$ cat src/rtl/display_pkg.sv
// Shared constants for the display_saida 7-segment driver.
// Provides the hex font, the blank pattern and the all-off anode value.
package display_pkg;

  // Active-low {g,f,e,d,c,b,a} patterns for hex digits 0..F.
  localparam logic [6:0] SEG_FONT [16] = '{
    7'h40, 7'h79, 7'h24, 7'h30,
    7'h19, 7'h12, 7'h02, 7'h78,
    7'h00, 7'h10, 7'h08, 7'h03,
    7'h46, 7'h21, 7'h06, 7'h0E
  };

  localparam logic [6:0] SEG_BLANK = 7'h7F;
  localparam logic [3:0] AN_OFF    = 4'hF;

endpackage

$ cat src/rtl/display_saida_hex_7seg.sv
// hex_7seg: combinational nibble to active-low 7-segment pattern.
// Ports: i_nib (4-bit digit value), o_seg (7-bit pattern {g..a}).
module hex_7seg
  import display_pkg::*;
(
  input  logic [3:0] i_nib,
  output logic [6:0] o_seg
);

  assign o_seg = SEG_FONT[i_nib];

endmodule

$ cat src/rtl/display_saida.sv
// display_saida: shows the 16-bit CPU value as four multiplexed hex digits.
// Ports: clk, rst (async high), dado, blank_zeros -> an, seg, dp (active-low).
module display_saida
  import display_pkg::*;
#(
  parameter int DIV_WIDTH  = 16,
  parameter int NEW_FRAMES = 8
) (
  input  logic        clk,
  input  logic        rst,
  input  logic [15:0] dado,
  input  logic        blank_zeros,
  output logic [3:0]  an,
  output logic [6:0]  seg,
  output logic        dp
);

  localparam logic [7:0] NF = 8'(NEW_FRAMES);

  logic [DIV_WIDTH-1:0] r_div;
  logic [1:0]           r_idx;
  logic [15:0]          r_valor;
  logic [7:0]           r_novo_cnt;
  logic [3:0]           r_an;
  logic [6:0]           r_seg;
  logic                 r_dp;

  logic                 w_tick;
  logic                 w_frame;
  logic [3:0]           w_nib;
  logic                 w_lead;
  logic [6:0]           w_font;
  logic [6:0]           w_seg;

  assign w_tick  = &r_div;
  assign w_frame = w_tick && (r_idx == 2'd3);

  always_ff @(posedge clk or posedge rst) begin
    if (rst) begin
      r_div <= '0;
      r_idx <= 2'd0;
    end else begin
      r_div <= r_div + 1'b1;
      if (w_tick)
        r_idx <= r_idx + 2'd1;
    end
  end

  // Capture only at the frame boundary so a frame never mixes two values.
  // A fresh value reloads the indicator ahead of any pending decrement.
  always_ff @(posedge clk or posedge rst) begin
    if (rst) begin
      r_valor    <= 16'h0000;
      r_novo_cnt <= 8'd0;
    end else if (w_frame) begin
      r_valor <= dado;
      if (dado != r_valor)
        r_novo_cnt <= NF;
      else if (r_novo_cnt != 8'd0)
        r_novo_cnt <= r_novo_cnt - 8'd1;
    end
  end

  // w_lead: this digit and every digit above it are zero.
  always_comb begin
    w_nib  = r_valor[3:0];
    w_lead = 1'b0;
    unique case (r_idx)
      2'd0: begin
        w_nib  = r_valor[3:0];
        w_lead = 1'b0;
      end
      2'd1: begin
        w_nib  = r_valor[7:4];
        w_lead = (r_valor[15:4] == 12'h000);
      end
      2'd2: begin
        w_nib  = r_valor[11:8];
        w_lead = (r_valor[15:8] == 8'h00);
      end
      2'd3: begin
        w_nib  = r_valor[15:12];
        w_lead = (r_valor[15:12] == 4'h0);
      end
    endcase
  end

  hex_7seg u_font (
    .i_nib (w_nib),
    .o_seg (w_font)
  );

  assign w_seg = (blank_zeros && w_lead) ? SEG_BLANK : w_font;

  always_ff @(posedge clk or posedge rst) begin
    if (rst) begin
      r_an  <= AN_OFF;
      r_seg <= SEG_BLANK;
      r_dp  <= 1'b1;
    end else begin
      r_an  <= ~(4'b0001 << r_idx);
      r_seg <= w_seg;
      r_dp  <= !((r_idx == 2'd0) && (r_novo_cnt != 8'd0));
    end
  end

  assign an  = r_an;
  assign seg = r_seg;
  assign dp  = r_dp;

endmodule

$ cat config.mk
export PLATFORM = ihp-sg13g2
export DESIGN_NAME = display_saida
export DESIGN_NICKNAME = d
export VERILOG_FILES = /design/src/rtl/display_pkg.sv /design/src/rtl/display_saida_hex_7seg.sv /design/src/rtl/display_saida.sv
export SDC_FILE = /design/constraint.sdc
export NUM_CORES = 1
export LEC_CHECK = 0
export BUFFER_PORTS_ARGS = -buffer_cell sg13g2_buf_2
export CORE_MARGIN = 20
export CORE_UTILIZATION = 34
export DETAILED_ROUTE_END_ITERATION = 6
export PLACE_DENSITY_LB_ADDON = 0.3
export SLEW_MARGIN = 15
export SYNTH_ARGS = -nofsm -noshare
export SYNTH_HDL_FRONTEND = slang
export SYNTH_SLANG_ARGS = --single-unit
$ cat constraint.sdc
create_clock -name clk -period 1.49 [get_ports clk]
set_clock_uncertainty 0.1 [all_clocks]
set_input_delay 0.3725 -clock clk [delete_from_list [all_inputs] [get_ports clk]]
set_output_delay 0.3725 -clock clk [all_outputs]
set_load 0.1 [all_outputs]
$ cat ihp-sg13g2_excerpts/config.mk
# Some lines of ihp-sg13g2/config.mk
# The design's config.mk overrides what is set with ?=.
export DONT_USE_CELLS += \
sg13g2_lgcp_1 \
sg13g2_sighold \
sg13g2_slgcp_1 \
sg13g2_dfrbp_2
export IO_PLACER_V ?= Metal2
export IO_PLACER_H ?= Metal3
export MIN_ROUTING_LAYER    ?= Metal2
export MAX_ROUTING_LAYER    ?= Metal5
$ cat ihp-sg13g2_excerpts/tech.lef
# Some lines of ihp-sg13g2/lef/sg13g2_tech.lef
LAYER Metal1
  TYPE ROUTING ;
  DIRECTION HORIZONTAL ;
  PITCH 0.42 ;
  WIDTH 0.16 ;
END Metal1
LAYER Metal2
  TYPE ROUTING ;
  DIRECTION VERTICAL ;
  PITCH 0.48 ;
  WIDTH 0.20 ;
END Metal2
LAYER Metal3
  TYPE ROUTING ;
  DIRECTION HORIZONTAL ;
  PITCH 0.42 ;
  WIDTH 0.20 ;
END Metal3
LAYER Metal4
  TYPE ROUTING ;
  DIRECTION VERTICAL ;
  PITCH 0.48 ;
  WIDTH 0.20 ;
END Metal4
LAYER Metal5
  TYPE ROUTING ;
  DIRECTION HORIZONTAL ;
  PITCH 0.42 ;
  WIDTH 0.20 ;
END Metal5
# Some lines of ihp-sg13g2/lef/sg13g2_stdcell.lef
SITE CoreSite
  CLASS CORE ;
  SIZE 0.48 BY 3.78 ;
END CoreSite
$ cat ihp-sg13g2_excerpts/setRC.tcl
# Some lines of ihp-sg13g2/setRC.tcl
# kohm/um and pF/um, for estimates until the routed wires are extracted.
set_layer_rc -layer Metal2 -resistance 2.53519E-03 -capacitance 1.69121E-04
set_layer_rc -layer Metal3 -resistance 1.54329E-03 -capacitance 1.82832E-04
set_layer_rc -layer Metal4 -resistance 6.31424E-04 -capacitance 1.66454E-04
set_layer_rc -layer Metal5 -resistance 6.84051E-04 -capacitance 8.57431E-05
set_wire_rc -signal -resistance 2.07259E-03 -capacitance 1.73072E-04
set_wire_rc -clock -resistance 2.48603E-03 -capacitance 1.44812E-04
$ cat ihp-sg13g2_excerpts/cells.lib
/* An excerpt, not the whole library; the values are those that the flow read. It holds, for a
   selection of cell families, the type with the most total area after synthesis of run 1. It also
   covers part of the worst setup path after synthesis of run 1. Delay tables are given for some
   arcs of that path, cut to the rows and columns near its slews and loads. Of an arc's conditions,
   only those that set its delay on the path are kept. Other cells, attributes and tables are
   omitted. */
/* ihp-sg13g2/lib/sg13g2_stdcell_typ_1p20V_25C.lib */
library (sg13g2_stdcell_typ_1p20V_25C) {
  delay_model : table_lookup;
  capacitive_load_unit (1,pf);
  leakage_power_unit : "1pW";
  time_unit : "1ns";
  voltage_unit : "1V";
  nom_temperature : 25;
  nom_voltage : 1.2;
  operating_conditions (sg13g2_stdcell_typ_1p20V_25C) {
    process : 1;
    temperature : 25;
    voltage : 1.2;
  }
  lu_table_template (TIMING_DELAY_7x7ds1) {
    variable_1 : input_net_transition;
    variable_2 : total_output_net_capacitance;
  }
  cell (sg13g2_a22oi_1) {
    area : 10.8486;
    pin (Y) {
      direction : "output";
      function : "!((A1*A2)+(B1*B2))";
      timing () {
        related_pin : "A2";
        timing_sense : negative_unate;
        timing_type : combinational;
        when : "(A1 * B1)";
        cell_rise (TIMING_DELAY_7x7ds1) {
          index_1 ("0.0186, 0.0966");
          index_2 ("0.001, 0.0234");
          values ( \
            "0.0613914, 0.19217", \
            "0.0914372, 0.225951" \
          );
        }
      }
    }
    pin (A1) {
      direction : "input";
      capacitance : 0.00310361;
    }
    pin (A2) {
      direction : "input";
      capacitance : 0.00309569;
    }
    pin (B1) {
      direction : "input";
      capacitance : 0.00303787;
    }
    pin (B2) {
      direction : "input";
      capacitance : 0.00301539;
    }
  }
  cell (sg13g2_buf_1) {
    area : 7.2576;
    pin (X) {
      direction : "output";
      function : "A";
      timing () {
        related_pin : "A";
        timing_sense : positive_unate;
        timing_type : combinational;
        cell_rise (TIMING_DELAY_7x7ds1) {
          index_1 ("0.0186, 0.0966, 0.174");
          index_2 ("0.0234, 0.039");
          values ( \
            "0.115315, 0.158891", \
            "0.149228, 0.192875", \
            "0.170779, 0.214343" \
          );
        }
      }
    }
    pin (A) {
      direction : "input";
      capacitance : 0.00226339;
    }
  }
  cell (sg13g2_dfrbpq_1) {
    area : 48.9888;
    cell_leakage_power : 510.516;
    pin (Q) {
      direction : "output";
      function : "IQ";
    }
    pin (CLK) {
      direction : "input";
      capacitance : 0.00276968;
    }
    pin (D) {
      direction : "input";
      capacitance : 0.00141962;
    }
    pin (RESET_B) {
      direction : "input";
      capacitance : 0.00508666;
    }
    ff (IQ,IQN) {
      clear : "RESET_B'";
      clocked_on : "CLK";
      next_state : "D";
    }
  }
  cell (sg13g2_inv_1) {
    area : 5.4432;
    cell_leakage_power : 63.0032;
    pin (Y) {
      direction : "output";
      function : "!(A)";
    }
    pin (A) {
      direction : "input";
      capacitance : 0.00286745;
    }
  }
  cell (sg13g2_mux2_1) {
    area : 18.144;
    cell_leakage_power : 246.339;
    pin (X) {
      direction : "output";
      function : "(!S*A0)+(S*A1)";
    }
    pin (A0) {
      direction : "input";
      capacitance : 0.00278055;
    }
    pin (A1) {
      direction : "input";
      capacitance : 0.00288461;
    }
    pin (S) {
      direction : "input";
      capacitance : 0.00505031;
    }
  }
  cell (sg13g2_nand3_1) {
    area : 9.072;
    pin (Y) {
      direction : "output";
      function : "!(A*B*C)";
      timing () {
        related_pin : "B";
        timing_sense : negative_unate;
        timing_type : combinational;
        cell_fall (TIMING_DELAY_7x7ds1) {
          index_1 ("0.0966, 0.174");
          index_2 ("0.001, 0.0234, 0.039");
          values ( \
            "0.0793009, 0.223065, 0.316535", \
            "0.0964369, 0.254611, 0.349713" \
          );
        }
      }
    }
    pin (A) {
      direction : "input";
      capacitance : 0.00287977;
    }
    pin (B) {
      direction : "input";
      capacitance : 0.00300949;
    }
    pin (C) {
      direction : "input";
      capacitance : 0.00297917;
    }
  }
  cell (sg13g2_nand4_1) {
    area : 10.8864;
    cell_leakage_power : 91.5718;
    pin (Y) {
      direction : "output";
      function : "!(A*B*C*D)";
      timing () {
        related_pin : "D";
        timing_sense : negative_unate;
        timing_type : combinational;
        cell_fall (TIMING_DELAY_7x7ds1) {
          index_1 ("0.0186, 0.0966");
          index_2 ("0.001, 0.0234, 0.039");
          values ( \
            "0.0829563, 0.26089, 0.383439", \
            "0.108794, 0.289985, 0.412895" \
          );
        }
      }
    }
    pin (A) {
      direction : "input";
      capacitance : 0.00287103;
    }
    pin (B) {
      direction : "input";
      capacitance : 0.00301034;
    }
    pin (C) {
      direction : "input";
      capacitance : 0.00302907;
    }
    pin (D) {
      direction : "input";
      capacitance : 0.00299934;
    }
  }
  cell (sg13g2_nor4_1) {
    area : 10.8864;
    pin (Y) {
      direction : "output";
      function : "!(A+B+C+D)";
      timing () {
        related_pin : "A";
        timing_sense : negative_unate;
        timing_type : combinational;
        cell_rise (TIMING_DELAY_7x7ds1) {
          index_1 ("0.0186, 0.0966");
          index_2 ("0.001, 0.0234");
          values ( \
            "0.11587, 0.382602", \
            "0.141161, 0.408673" \
          );
        }
      }
    }
    pin (A) {
      direction : "input";
      capacitance : 0.00298675;
    }
    pin (B) {
      direction : "input";
      capacitance : 0.003003;
    }
    pin (C) {
      direction : "input";
      capacitance : 0.00297233;
    }
    pin (D) {
      direction : "input";
      capacitance : 0.00283259;
    }
  }
  cell (sg13g2_xnor2_1) {
    area : 14.5152;
    cell_leakage_power : 194.767;
    pin (Y) {
      direction : "output";
      function : "!(A^B)";
      timing () {
        related_pin : "B";
        timing_sense : positive_unate;
        timing_type : combinational;
        when : "A";
        cell_rise (TIMING_DELAY_7x7ds1) {
          index_1 ("0.0186, 0.0966");
          index_2 ("0.001, 0.0234");
          values ( \
            "0.0680719, 0.134896", \
            "0.100331, 0.168662" \
          );
        }
      }
    }
    pin (A) {
      direction : "input";
      capacitance : 0.00562179;
    }
    pin (B) {
      direction : "input";
      capacitance : 0.00508831;
    }
  }
}
## After elaboration in Yosys (flattened, before gate mapping)

Memory sizes are Yosys's and may differ from the RTL's.
Index checks and enable logic that the tools add are counted.
Widths: inputs -> output; s select.

- Memories: 1
- Bits of input ports: 19
- Word-level logic and storage cells: 38
- Output and inout bits: 12
- Bits in registers: 54
- Memory bits (read-only): 112

- Reduce and logical (&&, ||, !) cells: 12
- Multiplexer cells: 7
- Magnitude comparators: 1
- Equal/unequal tests: 4
- Bitwise logic cells: 2
- $add $sub $neg: 3
- Shift operators: 1

Memories:

| name | depth | width | rd ports | clocked after memory_dff | write ports | RTL line | source |
|---|---|---|---|---|---|---|---|
| (name not given) | 16 | 7 | 1 | 0 | 0 | display_saida_hex_7seg.sv:10 | `assign o_seg = SEG_FONT[i_nib];` |

Operators with widths:

| kind | number |
|---|---|
| $mux 7 | 3 |
| $add 16x1->16 const B | 1 |
| $mux 8 | 2 |
| $ne 16x16->1 | 1 |
| $pmux 4 s4 | 1 |
| $reduce_and 16->1 | 1 |
| $logic_not 12->1 | 1 |
| $logic_not 8->1 | 1 |
| $reduce_bool 8->1 | 1 |
| $sub 8x1->8 const B | 1 |
| $ge 5x5->1 const B | 1 |
| $not 4->5 | 1 |
| $eq 2x2->1 const B | 2 |
| $logic_not 4->1 | 1 |
| $not 4->4 | 1 |
| $pmux 1 s4 | 1 |
| $shl 1x2->4 const A | 1 |
| $logic_and 1x1->1 | 3 |
| $add 2x1->2 const B | 1 |
| $eq 2x1->1 const B | 1 |
| $logic_not 2->1 | 1 |
| $reduce_and 2->1 | 1 |
| $reduce_bool 2->1 | 1 |
| $logic_not 1->1 | 1 |

## Logic depth before layout (Yosys ltp)

Gate-level depths: netlist of run 1.

- Depth after elaboration: 7
- Mapped depth: 7
- Gate-level depth less buffers: 5

## Hierarchy

From an unflattened synthesis of run 1, not the netlist that was laid out.

- Cells, all modules: 244
- Area, all modules: 4831.5 um^2

Modules (own cells, without submodules):

| module | times used | seq. area each (um^2) | cells each | area an instance (um^2) |
|---|---|---|---|---|
| display_saida | 1 | 2645.4 | 209 | 4472.3 |
| hex_7seg | 1 | 0.0 | 35 | 359.2 |

## Least setup slack after synthesis of run 1

OpenSTA, ideal clock, no wires.

- Path kind: in2reg
- From: in dado[11]
- To: reg r_novo_cnt[0]
- Setup slack: 0.152 ns
- Arrival time: 1.111 ns
- Stages on the path: 6
- Cells stage by stage: xnor2_1 -> nand4_1 -> nor4_1 -> buf_1 -> nand3_1 -> a22oi_1

- Cells in the longest elaborated chain, start to end: 3

Ends and longest elaborated chain:

| item | RTL line | source |
|---|---|---|
| start, declared | display_saida.sv:11 | `input logic [15:0] dado,` |
| $ne 16x16->1 (*) | display_saida.sv:57 | `if (dado != r_valor)` |
| $reduce_bool 2->1 (no source line) | - |  |
| $reduce_and 2->1 (no source line) | - |  |
| end signal, assigned | display_saida.sv:60 | `r_novo_cnt <= r_novo_cnt - 8'd1;` |
| end, declared | display_saida.sv:23 | `logic [7:0] r_novo_cnt;` |

Mark *: on every way between the ends. The rest lies on a longest branch, timed or not.
A chain may end at the register's enable or synchronous reset.

## Final worst setup path of run 1

- From: reg r_idx[0]
- To: reg r_seg[3], in the netlist seg[3]

- Cells in the longest elaborated chain, start to end: 7

Ends and longest elaborated chain:

| item | RTL line | source |
|---|---|---|
| start, declared | display_saida.sv:21 | `logic [1:0] r_idx;` |
| start signal, assigned | display_saida.sv:45 | `r_idx <= r_idx + 2'd1;` |
| $eq 2x2->1 (tied with other cells) | display_saida.sv:68 | `unique case (r_idx)` |
| $pmux 4 s4 | display_saida.sv:68 |  |
| $not 4->5 (not written as such) | display_saida_hex_7seg.sv:10 |  |
| $mem_v2 16x7 | - |  |
| $mux 7 (not written as such) (2 in a row) | display_saida_hex_7seg.sv:10 |  |
| $mux 7 (*) | display_saida.sv:93 | `assign w_seg = (blank_zeros && w_lead) ? SEG_BLANK : w_font;` |
| end signal, assigned | display_saida.sv:102 | `r_seg <= w_seg;` |
| end, declared | display_saida.sv:25 | `logic [6:0] r_seg;` |

Mark *: on every way between the ends. The rest lies on a longest branch, timed or not. The select of a mux whose other input is x is not followed.

## The excerpt's cells in the synthesized netlist of run 1

Instances and area:

| library cell | number | area (um^2) |
|---|---|---|
| dfrbpq_1 | 54 | 2645.4 |
| xnor2_1 | 30 | 435.5 |
| mux2_1 | 9 | 163.3 |
| nand4_1 | 11 | 119.8 |
| inv_1 | 18 | 98.0 |
| nand3_1 | 9 | 81.6 |
| a22oi_1 | 6 | 65.1 |
| nor4_1 | 5 | 54.4 |
| buf_1 | 3 | 21.8 |
| other types (22) | 99 | 1184.8 |
| all cells | 244 | 4869.6 |

## Cell delays on the worst setup path before layout of run 1

OpenSTA, ideal clock, no wires.

- Path kind: in2reg
- Arrival at the input port: 0.3725 ns

Arc by arc:

| library cell | pins | edges | slew at the input (ns) | output load (pF) | arc delay (ns) | arrival at the output (ns) |
|---|---|---|---|---|---|---|
| xnor2_1 | B to Y | rise to rise | 0.0000 | 0.0031 | 0.0667 | 0.4392 |
| nand4_1 | D to Y | rise to fall | 0.0603 | 0.0030 | 0.1130 | 0.5522 |
| nor4_1 | A to Y | fall to rise | 0.0775 | 0.0054 | 0.1876 | 0.7397 |
| buf_1 | A to X | rise to rise | 0.1567 | 0.0313 | 0.1881 | 0.9278 |
| nand3_1 | B to Y | rise to fall | 0.1363 | 0.0030 | 0.1019 | 1.0297 |
| a22oi_1 | A2 to Y | fall to rise | 0.0641 | 0.0014 | 0.0813 | 1.1110 |

- Arrival time: 1.1110 ns
- Required time: 1.2633 ns
- Setup slack: 0.1523 ns

==> flow_summary_export.csv, run 1 <==
group,metric,value,unit
pwr,p_int,2.15,mW
clock_network,cts_sinks,54,
pwr,p_clk_share,21.2,%
floorplanning,start_util,35.9,%
synthesis,seq_area_frac_synth,54.3,%
worst_setup_path,end_kind,"flop",
worst_setup_path,reg2reg_depth,7,
synthesis,synthMuxAreaShare,9.35,%
worst_setup_path,crit_fanout,5,
clock_network,clk_pin_slew,0.05,ns
pwr,pwr-share-comb,2.5,%
sta,layout_min_cycle_time,1.38,ns
cells_and_area,diodes,0,
placement,port_buffers,30,
pwr,ir_worst_vdd,3660,uV
placement,dp_hpwl,5.82,mm
synthesis,synth-simple-area-share,16.7,%
global_route,overflow,0,
worst_setup_path,arrival,1.39,ns
drt,viasPerCell,6.10,
synthesis,postSynthCellCount,244,
floorplanning,n_tap_cell,0,
drt,wl_per_cell,24.2,um
placement,gp_congestion,0.489,
synthesis,netlist-cell-type-count,31,
floorplanning,io_pins,31,
worst_setup_path,cpPeakStageDelay,0.30,ns
worst_setup_path,crit_type,"flop to flop",
cells_and_area,layout-drive-gt1-share,19.8,%
floorplanning,rows,30,
cells_and_area,area_delta_synth_final,12.1,%
placement,dpl.cell_count,293,
clock_network,cts_max_level,3,
global_route,grt_max_degree,9,
outcome,outcome,"complete, no violations",
hold_path,hold_path.class,"flop to flop",
floorplanning,die_h,160,um
synthesis,yosys.area_share.xor_xnor,10.1,%
clock_network,hold_buffers,0,
sta,fin_crit_sh,92.9,%
worst_setup_path,crit_path_top_delay_cell,"mux4_1",
cells_and_area,layoutNonFillerInstCount,308,
worst_setup_path,rr_startpoint,"r_idx[0]",
worst_setup_path,cp-endpoint,"seg[3]",
sta,slew_headroom,89.9,%
clock_network,cts_tree,"built",
global_route,antenna_found_initial,0,
sta,final_max_slew_viol_count,0,
worst_setup_path,r2r_setup_slack,0.11,ns
synthesis,ys_ff_latch,54,
sta,hold_viol,0,
worst_setup_path,worst_setup_path_start_kind,"flop",
synthesis,synth_compound_area_share,5.03,%
pwr,p_leak,529,nW
floorplanning,die-area,25500,um^2
drt,drc_errors,0,
worst_setup_path,crit_start,"r_idx[0]",
synthesis,syn-num-nets,263,
drt,ant_nets,0,
drt,vias,1878,
worst_setup_path,crit_chain,"buf_1 -> mux4_1 -> buf_1 -> nand2b_1 -> o21ai_1 -> a21oi_1 -> nor2b_1",
pwr,switchingPower,0.331,mW
clock_network,root_buffer,"buf_4",
worst_setup_path,worstReg2RegEnd,"seg[3]",
cells_and_area,fin_nets,327,
global_route,grt_use_total,4.18,%
sta,setup_slack,0.105,ns
synthesis,synth_area,4870,um^2
sta,rsz0062_at_grt,"false",
global_route,grt_pass1_vias,2030,
worst_setup_path,required,1.50,ns
pwr,p_per_area,454,nW/um^2
synthesis,synth_comb_area_leader,"simple AND/OR/NAND/NOR gates",
sta,tightest_slew,0.253,ns
pwr,seqPwrFrac,76.4,%
placement,place_ws,-0.117,ns
floorplanning,die_x,160,um
global_route,grt_pass1_wl,12.2,mm
synthesis,avgSynthCellArea,20.0,um^2
drt,drt_iter0_drc,101,
sta,fmax,0.722,GHz
sta,timing.hold.ws,0.188,ns
run,drv_cap,0,
pwr,swShare,13.3,%
sta,setup_violations,0,
worst_setup_path,crit_top_cell,"buf_1",
clock_network,clk_latency,0.23,ns
floorplanning,coreArea,13600,um^2
clock_network,cts_buffers,9,
drt,wl,7.46,mm
drt,dr.pass1.iters,4,
sta,drv_fanout,0,
synthesis,synth_warnings,1,
clock_network,clock_path_buffers,2,
## cell usage after synthesis
master / count / share of area [%]
dfrbpq_1: 54 / 54
xnor2_1: 30 / 8.9
inv_1: 18 / 2.0
nand2_1: 14 / 2.1
nand4_1: 11 / 2.5
and2_1: 10 / 1.9
nor2_1: 10 / 1.5
o21ai_1: 10 / 1.9
mux2_1: 9 / 3.4
nand3_1: 9 / 1.7
mux2_2: 7 / 2.9
nand2b_1: 7 / 1.3
a22oi_1: 6 / 1.3
nor2b_1: 6 / 1.1
a21oi_1: 5 / 0.93
nor4_1: 5 / 1.1
mux4_1: 4 / 3.1
or2_1: 4 / 0.75
xor2_1: 4 / 1.2
a221oi_1: 3 / 0.89
and4_1: 3 / 0.89
buf_1: 3 / 0.45
buf_2: 3 / 0.56
or4_1: 2 / 0.60
and3_2: 1 / 0.26
buf_16: 1 / 0.93
buf_8: 1 / 0.48
nand2_2: 1 / 0.22
nor3_1: 1 / 0.19
nor4_2: 1 / 0.45
or3_1: 1 / 0.26
## area by class of cell
class                      count  area (um^2)
multi-input combinational    164         2010
sequential                    54         2650
clock inverter                 2         10.9
timing repair buffer          61          564
clock buffer                   9          131
fill                         848         8090
inverter                      18         99.8
## power by group through the flow
stage / Combinational (mW) / Clock, mW / Sequential, mW
6_report: 0.0609 / 0.524 / 1.89
5_1_grt: 0.0673 / 0.596 / 1.89
4_1_cts: 0.0621 / 0.547 / 1.89
3_5_place_dp: 0.0620 / 0 / 1.92
3_3_place_gp: 0.0615 / 0 / 1.92
2_1_floorplan: 0.0240 / 0 / 1.92
## sequential cells by signal (all words and copies together), names as in the netlist
signal,cells
r_novo_cnt,8
r_idx,2
dp,1
r_div,16
r_valor,16
seg,7
an,4
## worst min path at each step
stage | startpoint | endpoint | cells past startpoint
6_report | r_div[14] | r_div[14] | 1
3_5_place_dp | r_div[14] | r_div[14] | 1
2_1_floorplan | r_div[14] | r_div[14] | 1
3_3_place_gp | r_div[14] | r_div[14] | 1
5_1_grt | r_div[14] | r_div[14] | 1
4_1_cts | r_div[14] | r_div[14] | 1
## per-stage QoR
step / setup TNS (ns) / total power, mW / util [%] / cell area, um^2
final: 0 / 2.48 / 40.3 / 5460
after global routing: 0 / 2.55 / 40.3 / 5460
after CTS: 0 / 2.50 / 40.0 / 5420
after detailed placement: -0.414 / 1.98 / 39.0 / 5280
after global placement: -0.487 / 1.98 / 39.0 / 5280
after floorplan: 0 / 1.94 / - / 4870
## layer usage
metal	track usage, %	routed length [um]
Metal2	9.84	3860
Metal3	7.19	3580
Metal4	0	24
Metal5	0	0
## logic make-up after synthesis
group                  Yosys count
multiplexers                    20
buffers and inverters           26
flip-flops                      54
XOR/XNOR                        34
AO/OA/AOI/OAI                   24
AND/OR/NAND/NOR                 86
## worst max-delay path: cells and delay by family (launching register included)
| family | cells | cell delay [ns] |
|---|---|---|
| AOI/OAI and AO/OA | 2 | 0.14 |
| buffers and inverters | 2 | 0.28 |
| DFF | 1 | 0.28 |
| muxes | 1 | 0.30 |
| and+or+nand+nor | 2 | 0.16 |
## placed cells by master, fill, tap and decap left out, types with 5 or more instances in the layout
| cell | synthesis | final |
|---|---|---|
| a21oi_1 | 5 | 5 |
| a22oi_1 | 6 | 6 |
| and2_1 | 10 | 9 |
| buf_1 | 3 | 21 |
| buf_2 | 3 | 36 |
| buf_4 | 0 | 10 |
| dfrbpq_1 | 54 | 54 |
| inv_1 | 18 | 19 |
| mux2_1 | 9 | 9 |
| mux2_2 | 7 | 7 |
| nand2_1 | 14 | 14 |
| nand2b_1 | 7 | 7 |
| nand3_1 | 9 | 9 |
| nand4_1 | 11 | 11 |
| nor2_1 | 10 | 10 |
| nor2b_1 | 6 | 6 |
| nor4_1 | 5 | 5 |
| o21ai_1 | 10 | 10 |
| xnor2_1 | 30 | 30 |
## what timing repair did
action / 4_1_cts / 5_1_grt
setup endpoints to repair: 0 / 6
endpoints found under the hold margin: 0 / 0
setup buffers: 0 / 4
resized for setup: 0 / 1
(Power assumes the default switching activity.)
==> inputs of run 2 (changes only) <==
SYNTH_HIERARCHICAL = 1   (was unset)
clock period = 1.7 ns   (was 1.49 ns; I/O delays follow)
==> run 2 against run 1 <==
Effect of this change:
- global-route usage is essentially flat
- critical path depth shrank 2
- count of clock-buffer cells in the layout is the same
- cell area shrank 2.6%
- maximum frequency shrank 3.3%
- combinational power grew 6.7%
- die area shrank 0.59%
- wire length grew 1.1%
- highest routed layer unchanged
- synthesized area shrank 0.78%
- sequential share of layout area grew 1.3 points
- worst setup slack gained 0.16 ns
- non-clock buffer count shrank 9
==> flow_summary_export.csv, run 2 <==
group,metric,value,unit
synthesis,postSynthCellCount,244,
global_route,grt_use_total,4.23,%
synthesis,synth_warnings,4,
drt,drt_iter0_drc,86,
sta,hold_viol,0,
drt,dr.pass1.iters,5,
cells_and_area,seqCellArea,2650,um^2
worst_setup_path,crit_fanout,5,
worst_setup_path,arrival,1.42,ns
synthesis,netlist-cell-type-count,32,
clock_network,cts_max_level,3,
global_route,overflow,0,
sta,slew_headroom,89.1,%
global_route,grt_max_degree,9,
pwr,seqPwrFrac,75.7,%
sta,drv_fanout,0,
drt,wl_per_cell,25.1,um
floorplanning,io_pins,31,
cells_and_area,area_delta_synth_final,10.1,%
drt,viasPerCell,6.08,
sta,fin_crit_sh,84.2,%
placement,port_buffers,30,
cells_and_area,diodes,0,
floorplanning,n_tap_cell,0,
global_route,grt_pass1_wl,12.1,mm
synthesis,synth_top_area_cell,"dfrbpq_1",
sta,layout_min_cycle_time,1.43,ns
cells_and_area,n_fill_cell,848,
worst_setup_path,required,1.69,ns
floorplanning,coreArea,13500,um^2
synthesis,ys.flop_type,"dfrbpq_1",
synthesis,synth_area,4830,um^2
sta,rsz0062_at_grt,"false",
floorplanning,start_util,35.8,%
hold_path,whs_path_depth,1,
cells_and_area,layoutNonFillerInstCount,301,
drt,drc_errors,0,
pwr,p_leak,532,nW
pwr,p_per_area,414,nW/um^2
cells_and_area,layout-drive-gt1-share,16.3,%
pwr,p_int,1.89,mW
placement,dpl.cell_count,290,
synthesis,yosys-top-cells-count,"dfrbpq_1, xnor2_1, inv_1",
synthesis,yosys.area_share.xor_xnor,9.91,%
cells_and_area,multi_input_area,1970,um^2
synthesis,seq_area_frac_synth,54.8,%
pwr,swShare,14.0,%
floorplanning,die_h,159,um
placement,gp_congestion,0.501,
cells_and_area,top_regs,"r_div: 16 flops, r_valor: 16 flops, r_novo_cnt: 8 flops",
drt,vias,1831,
floorplanning,die_x,159,um
outcome,outcome,"complete, no violations",
synthesis,synth_compound_area_share,5.59,%
synthesis,syn-num-nets,263,
synthesis,synthMuxAreaShare,9.16,%
floorplanning,die-area,25300,um^2
synthesis,avgSynthCellArea,19.8,um^2
placement,place_area,5180,um^2
clock_network,clk_latency,0.24,ns
drt,wl,7.54,mm
pwr,p_clk_share,21.3,%
global_route,antenna_found_initial,0,
sta,fmax,0.698,GHz
worst_setup_path,end_kind,"flop",
cells_and_area,final_common_cell,"dfrbpq_1",
global_route,grt_pass1_vias,1939,
sta,setup_violations,0,
synthesis,synth-simple-area-share,16.0,%
pwr,ir_worst_vdd,4040,uV
sta,setup-tns-final,0,ns
synthesis,synth_comb_area_leader,"simple AND/OR/NAND/NOR gates",
pwr,pwr-share-comb,3.0,%
drt,ant_nets,0,
run,drv_cap,0,
cells_and_area,fin_area,5320,um^2
hold_path,hold_path.class,"flop to flop",
worst_setup_path,crit_type,"flop to flop",
synthesis,ys_ff_latch,54,
clock_network,clock_path_buffers,2,
sta,final_max_slew_viol_count,0,
clock_network,cts_tree,"built",
cells_and_area,final_cell_mix,"dfrbpq_1, buf_2, xnor2_1",
clock_network,cts_buffers,9,
clock_network,root_buffer,"buf_4",
clock_network,hold_buffers,0,
floorplanning,rows,30,
worst_setup_path,reg2reg_depth,5,
placement,dp_hpwl,5.86,mm
synthesis,synth_area_leaders,"dfrbpq_1, xnor2_1, mux2_1, mux4_1, nand4_1",
pwr,p_total,2.20,mW
sta,timing.hold.ws,0.186,ns
clock_network,cts_setup_buffers,0,
clock_network,clk_pin_slew,0.06,ns
cells_and_area,fin_nets,320,
clock_network,cts_resized,0,
clock_network,cts_sinks,54,
synthesis,yosysMostFrequentCell,"dfrbpq_1",
worst_setup_path,worst_setup_path_start_kind,"flop",
synthesis,synth_top_area_share,54.8,%
sta,tightest_slew,0.273,ns
pwr,switchingPower,0.308,mW
run 2: layout make-up:
class / count / share of cell area (%)
Sequential cell: 54 / 49.7
Timing Repair Buffer: 52 / 8.53
Clock inverter: 2 / 0.205
Clock buffer: 9 / 2.46
Multi-Input combinational cell: 163 / 36.9
Inverter: 21 / 2.15
run 2: through the flow:
stage          util, %  setup slack (ns)
5_1_grt           39.4             0.123
3_3_place_gp      38.4             0.118
6_report          39.4             0.268
3_5_place_dp      38.4             0.105
4_1_cts           39.4             0.247
2_1_floorplan        -            0.0214
run 2: power by group through the flow:
stage	Sequential, mW	Clock, mW	Combinational, mW
CTS	1.67	0.491	0.0656
floorplan	1.69	0	0.0371
global placement	1.69	0	0.0655
global route	1.66	0.532	0.0712
detailed placement	1.69	0	0.0654
finish	1.67	0.469	0.0650
run 2: final timing paths:
path	startpoint	end	slack, ns
setup / recovery	r_div[4]	r_novo_cnt[2]	0.27
hold / removal	r_div[15]	r_div[15]	0.19
setup reg to reg	r_div[4]	r_novo_cnt[2]	0.27
hold reg to reg	r_div[15]	r_div[15]	0.19
max in group asynchronous	rst	seg[1]	0.67
min in group asynchronous	rst	r_valor[1]	0.46
run 2: cell families after synthesis:
family | Yosys count
mux | 20
simple gates | 82
xor+xnor | 33
compound gates | 28
flops | 54
buf+inv | 27
run 2: critical path, cell delays in order (launching register included):
cell and delay (ns):
dfrbpq_1 0.23, nand4_1 0.19, nor4_2 0.19, and2_1 0.19, nand3_1 0.24, o21ai_1 0.14
run 2: per-layer routing:
| layer | wire, um | up-vias | global-route usage (%) |
|---|---|---|---|
| Metal5 | 0 | - | 0 |
| Metal4 | 191 | 0 | 0.0534 |
| Metal3 | 3620 | 19 | 7.09 |
| Metal2 | 3730 | 813 | 10.1 |
| Metal1 | - | 999 | - |
==> inputs of run 3 (changes only) <==
ABC_AREA = 1   (was unset)
clock period = 1.4 ns   (was 1.7 ns; I/O delays follow)
==> run 3 against run 2 <==
Effect of this change:
- the run now ends with negative setup slack unresolved
- core utilization is 6.1 points higher
- hold slack worse by 0.0069 ns
- non-clock buffer count is 81 higher
==> flow_summary_export.csv, run 3 <==
group,metric,value,unit
floorplanning,n_tap_cell,0,
clock_network,clk_pin_slew,0.05,ns
sta,drv_fanout,0,
drt,drt_iter0_drc,139,
synthesis,seq_area_frac_synth,53.1,%
drt,vias,2415,
synthesis,ys.flop_type,"dfrbpq_1",
worst_setup_path,required,1.43,ns
cells_and_area,fin_area,6430,um^2
pwr,p_per_area,415,nW/um^2
sta,setup-tns-final,-7.14,ns
clock_network,cts_buffers,9,
worst_setup_path,crit_path_top_delay_cell,"dfrbpq_2",
cells_and_area,diodes,0,
pwr,p_leak,514,nW
synthesis,synth_area,4980,um^2
sta,layout_min_cycle_time,1.70,ns
outcome,outcome,"complete, but fails checks",
synthesis,synth_top_area_cell,"dfrbpq_1",
synthesis,yosys-top-cells-count,"dfrbpq_1, nand2_1, inv_1",
synthesis,synth_area_leaders,"dfrbpq_1, nand2_1, inv_1, xor2_1, o21ai_1",
synthesis,synth_top_area_share,53.1,%
synthesis,postSynthCellCount,313,
global_route,antenna_found_initial,0,
pwr,ir_worst_vdd,7680,uV
global_route,grt_pass1_wl,14.6,mm
global_route,overflow,0,
clock_network,cts_tree,"built",
synthesis,avgSynthCellArea,15.9,um^2
sta,timing.hold.ws,0.179,ns
worst_setup_path,worst_setup_path_start_kind,"flop",
floorplanning,die_h,161,um
worst_setup_path,crit_fanout,8,
sta,fin_crit_sh,121,%
floorplanning,start_util,35.3,%
worst_setup_path,crit_chain,"nand2_2 -> nor3_2 -> nand4_1 -> nor3_2 -> nand3_1 -> nor3_2 -> nand3_1 -> buf_4 -> nor3_2 -> buf_2 -> buf_8 -> nand3_1 -> nand2_2",
placement,place_ws,-0.294,ns
worst_setup_path,path_delay_family,"simple AND/OR/NAND/NOR gates",
sta,tightest_slew,0.241,ns
sta,slew_headroom,90.4,%
cells_and_area,final_common_cell,"buf_1",
cells_and_area,final_util,45.5,%
synthesis,syn-num-nets,332,
placement,place_area,5860,um^2
drt,viasPerCell,5.30,
worst_setup_path,end_kind,"flop",
floorplanning,die_x,161,um
drt,ant_nets,0,
worst_setup_path,crit_type,"flop to flop",
clock_network,clock_path_buffers,2,
outcome,violations,"negative setup slack",
sta,rsz0062_at_grt,"true",
floorplanning,coreArea,14100,um^2
cells_and_area,layout-drive-gt1-share,23.5,%
worst_setup_path,arrival,1.72,ns
floorplanning,die-area,25900,um^2
cells_and_area,area_delta_synth_final,28.9,%
worst_setup_path,crit_buf_inv,3,
worst_setup_path,cpPeakStageDelay,0.19,ns
cells_and_area,fin_nets,470,
floorplanning,io_pins,31,
clock_network,clk_latency,0.24,ns
synthesis,synth_warnings,4,
global_route,grt_pass1_vias,2531,
placement,dp_hpwl,6.46,mm
clock_network,cts_max_level,3,
sta,fmax,0.589,GHz
floorplanning,rows,31,
sta,final_max_slew_viol_count,0,
clock_network,root_buffer,"buf_4",
cells_and_area,final_cell_mix,"buf_1, inv_1, dfrbpq_1",
drt,dr.pass1.iters,4,
clock_network,cts_sinks,54,
global_route,grt_max_degree,9,
sta,setup_slack,-0.297,ns
synthesis,ys_ff_latch,54,
drt,wl_per_cell,19.5,um
drt,wl,8.87,mm
sta,hold_viol,0,
hold_path,hold_path.class,"input port to flop",
sta,setup_violations,28,
global_route,grt_use_total,4.93,%
placement,gp_congestion,0.490,
drt,drc_errors,0,
placement,port_buffers,30,
synthesis,netlist-cell-type-count,24,
run,drv_cap,0,
worst_setup_path,crit_top_cell,"nor3_2",
cells_and_area,top_regs,"r_div: 16 flops, r_valor: 16 flops, r_novo_cnt: 8 flops",
synthesis,yosysMostFrequentCell,"dfrbpq_1",
[run 3: where the power goes]
group          internal, mW  switching, mW
logic                0.0327         0.0407
clock network         0.281          0.341
registers              1.97              0
[run 3: worst min-delay path, stage by stage]
cell	delay, ns
buf_2	0.07
nand2_2	0.03
o21ai_1	0.03
[run 3: logic make-up (layout without fill, tap and decap cells)]
group,after synthesis,count (layout),share of synthesized area [%]
DFF,54,54,53.1
buffers and inverters,60,203,8.63
xor gates and xnor gates,26,26,7.57
and+or+nand+nor,130,130,22.3
AOI/OAI and AO/OA,43,43,8.44
[run 3: final timing paths]
path | from | to | slack [ns] | depth (start not counted)
worst min-delay path | dado[4] | r_valor[4] | 0.18 | 3
worst min register to register | r_novo_cnt[7] | r_novo_cnt[7] | 0.18 | 2
min in group asynchronous | rst | r_div[4] | 0.28 | 2
max in group asynchronous | rst | an[3] | 0.61 | 3
worst max register to register | r_div[0] | r_novo_cnt[5] | -0.30 | 13
worst max-delay path | r_div[0] | r_novo_cnt[5] | -0.30 | 13
[run 3: metrics by stage]
| step | total power [mW] | cells |
|---|---|---|
| 2_1_floorplan | 2.02 | 313 |
| 3_3_place_gp | 2.07 | 410 |
| 3_5_place_dp | 2.07 | 410 |
| 4_1_cts | 2.69 | 452 |
| 5_1_grt | 2.76 | 456 |
| 6_report | 2.67 | 456 |
[run 3: layout make-up]
type | count | area [um^2]
Clock buffer | 14 | 167
Clock inverter | 2 | 10.9
Fill cell | 872 | 7690
Sequential cell | 54 | 2650
Timing Repair Buffer | 133 | 1300
Inverter | 54 | 307
Multi-Input combinational cell | 199 | 2000
[run 3: timing repair]
item,in CTS,in global routing
endpoints found under the setup margin,27,40
pin swaps,2,13
gates resized for setup,9,16
hold buffers,0,0
setup buffers,26,21
[run 3: layer usage]
metal	wire length [um]	global-route usage, %	vias up	part of all wire (%)
Metal1	-	-	1321	-
Metal2	4720	12.3	1044	53
Metal3	3920	7.65	50	44
Metal4	230	0.316	0	2.6
Metal5	0	0	-	0
